===== src/rtl/mem_adapter_pkg.sv =====
// Shared constants and FSM state type for the block-to-word memory adapter.
package mem_adapter_pkg;

  localparam int unsigned WORD_SIZE_DEF        = 32;
  localparam int unsigned BLOCK_OFFSET_DEF     = 4;
  localparam int unsigned BLOCK_DATA_WIDTH_DEF = WORD_SIZE_DEF << BLOCK_OFFSET_DEF;
  localparam int unsigned WORDS_PER_BLOCK      = 32'd1 << BLOCK_OFFSET_DEF;
  localparam int unsigned LAST_BEAT            = WORDS_PER_BLOCK - 1;

  typedef enum logic [1:0] {
    IDLE     = 2'd0,
    WR_BURST = 2'd1,
    RD_BURST = 2'd2,
    DONE     = 2'd3
  } state_e;

endpackage


===== src/rtl/mem_beat_counter.sv =====
// Beat offset counter: loadable start offset, wraps modulo the block size,
// and flags the beat that completes a full block.
module mem_beat_counter
  import mem_adapter_pkg::*;
#(
  parameter int unsigned OFFSET_W = BLOCK_OFFSET_DEF
) (
  input  logic                clk,
  input  logic                rst_n,
  input  logic                load,
  input  logic [OFFSET_W-1:0] start_off,
  input  logic                inc,
  output logic [OFFSET_W-1:0] offset,
  output logic                last_c
);

  localparam logic [OFFSET_W-1:0] LAST = OFFSET_W'((32'd1 << OFFSET_W) - 32'd1);

  logic [OFFSET_W-1:0] beats_q;

  // Current beat is the final one of the block once 15 beats have been acked.
  assign last_c = (beats_q == LAST);

  // Offset and completed-beat count; load restarts both for a new burst.
  always_ff @(posedge clk or negedge rst_n) begin
    if (!rst_n) begin
      offset  <= '0;
      beats_q <= '0;
    end else if (load) begin
      offset  <= start_off;
      beats_q <= '0;
    end else if (inc) begin
      offset  <= offset + OFFSET_W'(1);
      beats_q <= beats_q + OFFSET_W'(1);
    end
  end

endmodule


===== src/rtl/mem_block_adapter.sv =====
// Block-wide cache request port to word-wide memory bus adapter.
// Write-backs serialise a block into word write beats; refills gather read
// beats into a block. Optional MEM_CRITICAL_WORD_FIRST_EN starts refills at
// the requested word offset and wraps through the block.
module mem_block_adapter
  import mem_adapter_pkg::*;
#(
  parameter int unsigned WORD_SIZE        = WORD_SIZE_DEF,
  parameter int unsigned BLOCK_OFFSET     = BLOCK_OFFSET_DEF,
  parameter int unsigned BLOCK_DATA_WIDTH = WORD_SIZE << BLOCK_OFFSET
) (
  input  logic                        clk,
  input  logic                        rst_n,
  input  logic [WORD_SIZE-1:0]        cache_req_addr,
  input  logic                        cache_req_rw,
  input  logic                        cache_req_enable,
  input  logic [BLOCK_DATA_WIDTH-1:0] cache_req_wdata,
  output logic                        cache_res_ready,
  output logic [BLOCK_DATA_WIDTH-1:0] cache_res_rdata,
  output logic                        busy,
  output logic [WORD_SIZE-1:0]        mem_addr,
  output logic [WORD_SIZE-1:0]        mem_wdata,
  output logic                        mem_we,
  output logic                        mem_valid,
  input  logic                        mem_ack,
  input  logic [WORD_SIZE-1:0]        mem_rdata
);

  localparam int unsigned          WORDS    = 32'd1 << BLOCK_OFFSET;
  localparam logic [WORD_SIZE-1:0] OFF_MASK = WORD_SIZE'(WORDS - 32'd1);

  typedef logic [WORDS-1:0][WORD_SIZE-1:0] block_words_t;

  state_e                      state_q, state_d;
  logic                        busy_d, valid_d, we_d, ready_d;
  logic [WORD_SIZE-1:0]        addr_d, wdata_d, base_q, base_d;
  logic [BLOCK_DATA_WIDTH-1:0] rdata_d;
  block_words_t                in_words, wdata_q, asm_q, asm_next_c;
  logic                        cnt_load, cnt_inc, last_c;
  logic [BLOCK_OFFSET-1:0]     start_off_c, off_q, off_inc_c;

  assign in_words  = cache_req_wdata;
  assign off_inc_c = off_q + BLOCK_OFFSET'(1);

  // First word of a burst; write-backs always begin at word 0.
`ifdef MEM_CRITICAL_WORD_FIRST_EN
  assign start_off_c = cache_req_rw ? '0 : cache_req_addr[BLOCK_OFFSET-1:0];
`else
  assign start_off_c = '0;
`endif

  mem_beat_counter #(
    .OFFSET_W (BLOCK_OFFSET)
  ) u_beat_counter (
    .clk       (clk),
    .rst_n     (rst_n),
    .load      (cnt_load),
    .start_off (start_off_c),
    .inc       (cnt_inc),
    .offset    (off_q),
    .last_c    (last_c)
  );

  // Refill assembly: acked read data lands in the slot of its offset.
  always_comb begin
    asm_next_c = asm_q;
    if (state_q == RD_BURST && mem_ack) begin
      asm_next_c[off_q] = mem_rdata;
    end
  end

  // FSM state register.
  always_ff @(posedge clk or negedge rst_n) begin
    if (!rst_n) begin
      state_q <= IDLE;
    end else begin
      state_q <= state_d;
    end
  end

  // Next state and next values of the registered outputs.
  always_comb begin
    state_d  = state_q;
    busy_d   = busy;
    valid_d  = mem_valid;
    we_d     = mem_we;
    addr_d   = mem_addr;
    wdata_d  = mem_wdata;
    ready_d  = 1'b0;
    rdata_d  = cache_res_rdata;
    base_d   = base_q;
    cnt_load = 1'b0;
    cnt_inc  = 1'b0;
    unique case (state_q)
      IDLE: begin
        if (cache_req_enable) begin
          base_d   = cache_req_addr & ~OFF_MASK;
          cnt_load = 1'b1;
          busy_d   = 1'b1;
          valid_d  = 1'b1;
          we_d     = cache_req_rw;
          addr_d   = base_d | WORD_SIZE'(start_off_c);
          wdata_d  = cache_req_rw ? in_words[start_off_c] : '0;
          state_d  = cache_req_rw ? WR_BURST : RD_BURST;
        end
      end
      WR_BURST, RD_BURST: begin
        if (mem_ack) begin
          cnt_inc = 1'b1;
          if (last_c) begin
            state_d = DONE;
            valid_d = 1'b0;
            we_d    = 1'b0;
            addr_d  = '0;
            wdata_d = '0;
            ready_d = 1'b1;
            if (state_q == RD_BURST) begin
              rdata_d = asm_next_c;
            end
          end else begin
            addr_d  = base_q | WORD_SIZE'(off_inc_c);
            wdata_d = (state_q == WR_BURST) ? wdata_q[off_inc_c] : '0;
          end
        end
      end
      DONE: begin
        state_d = IDLE;
        busy_d  = 1'b0;
      end
      default: state_d = IDLE;
    endcase
  end

  // Registered outputs and request/assembly storage.
  always_ff @(posedge clk or negedge rst_n) begin
    if (!rst_n) begin
      busy            <= 1'b0;
      mem_valid       <= 1'b0;
      mem_we          <= 1'b0;
      mem_addr        <= '0;
      mem_wdata       <= '0;
      cache_res_ready <= 1'b0;
      cache_res_rdata <= '0;
      base_q          <= '0;
      wdata_q         <= '0;
      asm_q           <= '0;
    end else begin
      busy            <= busy_d;
      mem_valid       <= valid_d;
      mem_we          <= we_d;
      mem_addr        <= addr_d;
      mem_wdata       <= wdata_d;
      cache_res_ready <= ready_d;
      cache_res_rdata <= rdata_d;
      base_q          <= base_d;
      asm_q           <= asm_next_c;
      if (state_q == IDLE && cache_req_enable) begin
        wdata_q <= in_words;
      end
    end
  end

endmodule


===== config.mk =====
export PLATFORM = asap7
export DESIGN_NAME = mem_block_adapter
export DESIGN_NICKNAME = d
export VERILOG_FILES = /design/src/rtl/mem_adapter_pkg.sv /design/src/rtl/mem_beat_counter.sv /design/src/rtl/mem_block_adapter.sv
export SDC_FILE = /design/constraint.sdc
export NUM_CORES = 2
export LEC_CHECK = 0
export CORE_ASPECT_RATIO = 0.9
export CORE_MARGIN = 1.5
export CORE_UTILIZATION = 60
export CORNER = TC
export CTS_CLUSTER_DIAMETER = 25
export DETAILED_ROUTE_END_ITERATION = 8
export DONT_BUFFER_PORTS = 1
export GPL_TIMING_DRIVEN = 0
export PLACE_DENSITY = 0.75
export REMOVE_ABC_BUFFERS = 1
export SLEW_MARGIN = 25
export SYNTH_ARGS = -nofsm -noshare
export SYNTH_HDL_FRONTEND = slang
export SYNTH_HIERARCHICAL = 1
export SYNTH_MINIMUM_KEEP_SIZE = 0
export SYNTH_SLANG_ARGS = --single-unit

===== constraint.sdc =====
# times in ps, capacitances in fF
create_clock -name clk -period 1040 [get_ports clk]
set_clock_uncertainty 20 [all_clocks]
set_input_delay 208 -clock clk [delete_from_list [all_inputs] [get_ports clk]]
set_output_delay 208 -clock clk [all_outputs]
set_load 0.5 [all_outputs]

* After elaboration in Yosys (flattened, before gate mapping)
Index checks and enable logic that the tools add are counted.
** Cells by class
- $add $sub $neg :: 2
- $lt $le $gt $ge :: 3
- Equal/unequal tests :: 7
- Multiplexer cells :: 39
- Bitwise operators :: 1
- Reductions and logical operators :: 14
** Operators with widths (count)
- $bwmux 512 :: 1
- $mux 512 :: 1
- $mux 32 :: 10
- $bmux 32 s4 :: 1
- $demux 32 s4 :: 1
- $pmux 32 s2 :: 2
- $or 32x4->32 :: 1
- $mux 4 :: 4
- $mux 1 :: 11
- $lt 4x5->1 const B :: 2
- $add 4x1->4 const B :: 2
- $mux 2 :: 4
- $reduce_and 4->1 :: 2
- $ne 2x2->1 const B :: 3
- $pmux 1 s2 :: 3
- $pmux 2 s3 :: 1
- $reduce_and 3->1 :: 2
- $reduce_bool 2->1 :: 3
- $eq 2x2->1 const B :: 2
- $eq 4x4->1 const B :: 1
- $ge 4x1->1 const B :: 1
- $reduce_and 2->1 :: 2
- $logic_and 1x1->1 :: 3
- $eq 2x1->1 const B :: 1
- 2 further kinds :: 2
** Word-level totals
- Register bits :: 1642
- Input port bits :: 581
- Output and inout port bits :: 580
- Logic and storage cells :: 109

* Logic depth before layout (Yosys ltp)
- Depth after elaboration :: 7
- Gate-level depth with buffers :: 10
- Depth with buffers taken out :: 7

* Cells and area by module
The synthesis kept the hierarchy.
** Modules (own cells, without submodules)
- mem_block_adapter :: times used 1, cells an instance 6930, area an instance 1074.167 µm², sequential area each 619.417 µm²
- mem_beat_counter :: times used 1, cells an instance 45, area an instance 6.984 µm², sequential area each 3.033 µm²

* Least setup slack after synthesis
No wires, ideal clock.
- Kind :: in2reg
- Start :: input cache_req_enable
- End :: register u_beat_counter.offset[2]
- Setup time :: 8.7 ps
- Data arrival time :: 438.5 ps
- Data required time :: 1011.3 ps
- Path slack :: 572.8 ps
- Cell stages on the path :: 9
- Path buffers :: 3
- Cell sequence :: INVx1 > OR3x1 > BUFx2 > INVx2 > BUFx2 > BUFx2 > INVx2 > OA31x2 > AO22x1
** Between the ends
- Cells in the longest elaborated chain, start to end :: 3
- Elaborated cells on any way between the ends :: 4
- Those cells by class :: mux (3); reduce/logical (1)
** Ends and longest elaborated chain
- start, declared :: RTL line mem_block_adapter.sv:16 : input logic cache_req_enable,
- $mux 1 * :: RTL line mem_block_adapter.sv:96 : if (cache_req_enable) begin
- $mux 1 * :: RTL line mem_block_adapter.sv:94 : unique case (state_q)
- via cnt_load :: RTL line mem_block_adapter.sv:39 : logic cnt_load, cnt_inc, last_c;
- $mux 4 / $reduce_bool 2->1 (equally long branches)
- end signal, assigned :: RTL line mem_beat_counter.sv:30 : offset <= start_off;
- end signal, assigned :: RTL line mem_beat_counter.sv:33 : offset <= offset + OFFSET_W'(1);
- end, declared :: RTL line mem_beat_counter.sv:13 : output logic [OFFSET_W-1:0] offset,
Mark *: on every way through the listed nets, which the timed path passes. The rest lies on a longest branch.
A chain may end at the register's enable or synchronous reset.

* Worst setup path in the final report
- Start :: register u_beat_counter.beats_q[0]
- End :: register cache_res_rdata[51]
** Between the ends
- Cells in the longest elaborated chain, start to end :: 2
** Ends and longest elaborated chain
- start, declared :: RTL line mem_beat_counter.sv:19 : logic [OFFSET_W-1:0] beats_q;
- start signal, assigned :: RTL line mem_beat_counter.sv:34 : beats_q <= beats_q + OFFSET_W'(1);
- $eq 4x4->1 :: RTL line mem_beat_counter.sv:22 : assign last_c = (beats_q == LAST);
- via last_c :: RTL line mem_block_adapter.sv:39
- $reduce_and 4->1 (no source line)
- end signal, assigned :: RTL line mem_block_adapter.sv:154 : cache_res_rdata <= rdata_d;
- end, declared :: RTL line mem_block_adapter.sv:19 : output logic [BLOCK_DATA_WIDTH-1:0] cache_res_rdata,
The timed path passes the listed nets, and every way through them passes these cells.

==> summary by stage <==
Outcome
The flow ran to the end, and the final reports show no timing, DRC or antenna violations.

Worst setup path
The largest single stage delay on the critical path is just under 80 ps. The required time at the endpoint of the critical path is 1111 ps. STA classifies the critical path startpoint as a flop. On the critical path, the stage with the largest delay is an instance of DFFASRHQNx1_ASAP7_75t_R. The critical path contains buffers and inverters numbering 10 combined.

The capturing point of the worst reg2reg path is cache_res_rdata[51]. In this run the worst path has a maximum fanout of 26. Traced cell by cell, the critical path runs through OR4x1 -> INVx1 -> INVx1 -> OR3x2 -> BUFx12 -> BUFx12f -> BUFx12f -> BUFx16f -> BUFx12f -> BUFx12f -> BUFx10 -> BUFx12 -> AND2x2 -> AO21x2. The beginning of the worst register-to-register path is u_beat_counter/beats_q[0]. The worst setup path is captured at a flop.

The setup slack on the worst flop-to-flop path is 414 ps. Grouping stages by cell kind, the critical path spends the most delay in buffers and inverters. The worst setup path category is reg -> reg. STA puts the critical path data arrival time at roughly 700 ps. The most prevalent standard cell on the critical path is BUFx12f_ASAP7_75t_R. The critical path runs through a total of 14 cells. The worst reg2reg path depth is 14.

Timing
The highest attainable clock frequency is around 1600 MHz. Hold timing on the final database bottoms out at a slack of 37.32 ps. Setup violations remaining at the end of the flow were counted as 0. Setup repair after global routing left no endpoint under its margin. The measured slew at the worst slew-check pin is 309.5 ps. The final period demand of the worst path is 625.6 ps. After layout, the worst path uses 60.15% of the clock period.

The total count of hold-check failures in the final report came to 0. The final-report max-slew violation count was 0. In this run the tightest slew margin relative to its limit is 3.267%.

Route
The detailed router placed 70750 vias in this run. The vias per cell is 7.974. The sum of routed wire length over all layers is 28.70 mm. Summed over all nets, wire length on M4 after detailed routing comes to just under 6 mm. For this run, the detailed router's first-pass iteration total came to 4. The final routed wire length divided by cell count is 3.235 um. The wire length on M3 is 13.11 mm.

In this run the remaining antenna-violating nets after routing total 0. For this block, wires on M2 add up to 7.873 mm. After detailed routing, the number of remaining DRC violations is 0. In this run, the number of DRC markers left after iteration 0 of detailed routing was 2449.

Final layout
The number of diodes added for antenna fixing is 0. Compared with the post-synthesis result, the final layout area differs by 13.25%. The multi-input combinational cells in the finished layout cover a total of approximately 380 sq um. After filler insertion, the fill cell instance count of the layout stands at 8592. The post-route netlist has 23.72% of its cells at a drive strength greater than 1. The final net count is approximately 9000. The final core utilization is 68.53%. After routing the design area is 0.001224 sq mm. The storage element area is 622.4 sq um.

GRT
The final global-route overflow total is 0. The first-pass GRT wire length is 40.72 mm. Global routing used 16.20% of the available tracks.

The number of global-route vias before repair was 61570. The pin count of the biggest net entering global routing is 166.

Synth
During synthesis, Yosys emitted a total of 33 warnings. After synthesis, the largest family of logic cells by area is simple AND/OR/NAND/NOR gates. The share of the synthesized area in compound gates (AO/OA/AOI/OAI) is 16.90%.

Of the total synthesized cell area, the portion taken by AND, OR, NAND and NOR gates is 18.20%. After synthesis the cells add up to approximately 0.0011 sq mm. By area the synthesized netlist is led by DFFASRHQNx1_ASAP7_75t_R 58%, AO21x1_ASAP7_75t_R 7.7%, AND2x2_ASAP7_75t_R 6.4%, OA21x2_ASAP7_75t_R 5.0%, NAND2x1_ASAP7_75t_R 4.8%.

The post-synthesis instance total is 6975. Of the total synthesized cell area, the portion taken by full adders, half adders and majority gates is 0%. Of the post-synthesis cell area, the dominant cell type holds a little under three fifths. Summed over all instances, the cell type with the most area after synthesis is DFFASRHQNx1_ASAP7_75t_R. The number of unique standard cell types used by synthesis is 37.

The async set-reset flop share out of synthesis is 100.0%. Summing the sequential cell areas from Yosys gives 57.57% of the chip area. The synthesized area divided by synthesized cell count is 0.1550 sq um. The flip-flop cell with the highest count after synthesis is DFFASRHQNx1_ASAP7_75t_R.

Summing the areas of all xor and xnor instances in the mapped netlist gives less than 1% of the synthesized area. Synthesis inferred 1642 register bits.

CTS
The maximum count of clock buffers along a single path is 3. CTS built an H-tree with a depth of 3. The clock transition at the register clock pins on the worst setup and hold paths after CTS is between 15 and 20 ps. The number of gates resized after CTS was 0. The clock reaches the later pin of the worst-skew pair after ~100 ps. The clock sink count is ~1600. The post-CTS setup-driven buffer insertion count is 0. The tree is rooted in a BUFx16f_ASAP7_75t_R. Buffers inserted during clock tree synthesis total between 80 and 90.

The number of hold buffers added after CTS is 0. The TritonCTS clock tree is done.

Floorplanning
The initial utilization of the core area, before any placement, comes to 60.51%. The core region is 0.001787 sq mm. The die area is 0.002066 sq mm. The top-level I/O count is 1161. After floorplanning, the core was divided into around 150 placement rows. The width of the die is between 40 and 50 um. From bottom edge to top edge, the die measures 43.27 um.

Placement
The final weighted congestion of routability-driven global placement is 0.6006. The count of input and output buffers is 0. Detailed placement finished with a half-perimeter wire length of 21.38 mm. The cell area after placement is 0.001175 sq mm.

Power and ir drop
The worst-case IR drop observed on VDD is 3.841 mV. The overall power consumption is 7.732 mW. The total power per unit cell area is between 6000 and 7000 mW/mm^2.

For this design the static power due to leakage is 914.0 nW.

Hold path
The worst min-delay path startpoint is mem_addr[5]. The worst hold-check path type is reg -> reg. Counting instances, the worst hold path has a depth of 1. The worst hold endpoint is mem_addr[5].

Flow run
The tool flagged a number of max-cap violations equal to 0.
## through the flow
step                instances  setup TNS, ps  setup slack, ps
global route             8873              0            404.8
floorplan                8096       -1468680            -1933
CTS                      8861              0            424.1
detailed placement       8716              0            400.6
global placement         8467       -2942270            -3263
finish                   8873              0            414.4
## kinds of logic (layout without fill, tap and decap cells)
logic type / Yosys count / count (layout)
other: 3 / 1646
buffers and inverters: 1273 / 1157
flip-flops: 1642 / 1642
AO/OA/AOI/OAI: 1848 / 1848
XOR/XNOR: 8 / 8
AND/OR/NAND/NOR: 2201 / 2201
## per-layer routing
layer  share of wire (%)  up-vias  GRT usage, %
M1                     -    23700             -
M7                 0.059        -       0.08060
M6                 0.052        4             0
M3                    46     6543         30.78
M5                   6.7       24         5.999
M2                    27    39490         33.44
M4                    20      994         10.62
## how the worst max path moves through the flow
stage | from | to | slack, ps
6_report | u_beat_counter/beats_q[0] | cache_res_rdata[51] | 414
5_1_grt | u_beat_counter/beats_q[0] | cache_res_rdata[62] | 405
4_1_cts | u_beat_counter/offset[1] | cache_res_rdata[253] | 424
3_5_place_dp | mem_ack | cache_res_rdata[62] | 401
3_3_place_gp | cache_req_enable | u_beat_counter/offset[2] | -3263
2_1_floorplan | cache_req_enable | u_beat_counter/offset[2] | -1933
## power by group
part	switching (mW)	total (mW)	internal (mW)	leakage [nW]
sequential	0.355	3.13	2.78	279
combinational	1.47	3.04	1.58	565
clock	0.659	1.55	0.894	69.3
## Yosys cell counts (2+ instances only)
| library cell | number |
|---|---|
| OA211x2_ASAP7_75t_R | 7 |
| BUFx6f_ASAP7_75t_R | 44 |
| AO31x2_ASAP7_75t_R | 2 |
| INVx1_ASAP7_75t_R | 746 |
| AOI211x1_ASAP7_75t_R | 65 |
| TIEHIx1_ASAP7_75t_R | 2 |
| AO221x1_ASAP7_75t_R | 54 |
| AO21x2_ASAP7_75t_R | 224 |
| BUFx12f_ASAP7_75t_R | 12 |
| OAI21x1_ASAP7_75t_R | 4 |
| OR4x1_ASAP7_75t_R | 72 |
| XOR2x2_ASAP7_75t_R | 3 |
| AOI21x1_ASAP7_75t_R | 6 |
| AND5x1_ASAP7_75t_R | 65 |
| BUFx3_ASAP7_75t_R | 36 |
| NAND2x1_ASAP7_75t_R | 594 |
| OR3x1_ASAP7_75t_R | 75 |
| OR2x2_ASAP7_75t_R | 39 |
| BUFx2_ASAP7_75t_R | 412 |
| AND2x2_ASAP7_75t_R | 790 |
| AND3x1_ASAP7_75t_R | 101 |
| INVx2_ASAP7_75t_R | 4 |
| OA21x2_ASAP7_75t_R | 526 |
| DFFASRHQNx1_ASAP7_75t_R | 1642 |
| OR5x1_ASAP7_75t_R | 5 |
| NOR2x1_ASAP7_75t_R | 391 |
| AO21x1_ASAP7_75t_R | 953 |
| AND4x1_ASAP7_75t_R | 67 |
| BUFx4f_ASAP7_75t_R | 18 |
| XNOR2x2_ASAP7_75t_R | 5 |
| AO22x1_ASAP7_75t_R | 5 |
## flip-flops by register name, summed over array words and instances (netlist names)
signal / count
mem_wdata: 32
state_q: 2
cache_res_rdata: 512
wdata_q: 512
mem_addr: 32
u_beat_counter/beats_q: 4
u_beat_counter/offset: 4
mem_we: 1
busy: 1
asm_q: 512
mem_valid: 1
cache_res_ready: 1
base_q: 28
## final cells by class
| cell class | instances | share of cell area, % |
|---|---|---|
| tie | 1646 | 5.880 |
| sequential | 1642 | 50.84 |
| tap | 371 | 0.8836 |
| multi-input combinational | 4057 | 31.10 |
| clock inverter | 28 | 0.2810 |
| timing repair buffer | 261 | 4.947 |
| clock buffer | 117 | 3.349 |
| inverter | 751 | 2.722 |
## cells in the final DEF, fill, tap and decap left out, types with 6 or more instances in the layout
cell type and n:
DFFASRHQNx1_ASAP7_75t_R 1642, TIEHIx1_ASAP7_75t_R 1642, AO21x1_ASAP7_75t_R 953, AND2x2_ASAP7_75t_R 790, INVx1_ASAP7_75t_R 742, NAND2x1_ASAP7_75t_R 594, OA21x2_ASAP7_75t_R 526, NOR2x1_ASAP7_75t_R 391
AO21x2_ASAP7_75t_R 224, BUFx6f_ASAP7_75t_R 133, BUFx24_ASAP7_75t_R 120, AND3x1_ASAP7_75t_R 101, OR3x1_ASAP7_75t_R 74, OR4x1_ASAP7_75t_R 72, AND4x1_ASAP7_75t_R 66, AOI211x1_ASAP7_75t_R 65
AND5x1_ASAP7_75t_R 65, AO221x1_ASAP7_75t_R 54, BUFx12f_ASAP7_75t_R 47, OR2x2_ASAP7_75t_R 39, BUFx16f_ASAP7_75t_R 26, BUFx10_ASAP7_75t_R 19, INVx3_ASAP7_75t_R 12, BUFx2_ASAP7_75t_R 12
BUFx8_ASAP7_75t_R 11, BUFx12_ASAP7_75t_R 10, INVx4_ASAP7_75t_R 9, OA211x2_ASAP7_75t_R 7, AOI21x1_ASAP7_75t_R 6, INVx5_ASAP7_75t_R 6
(Power assumes the default switching activity.)
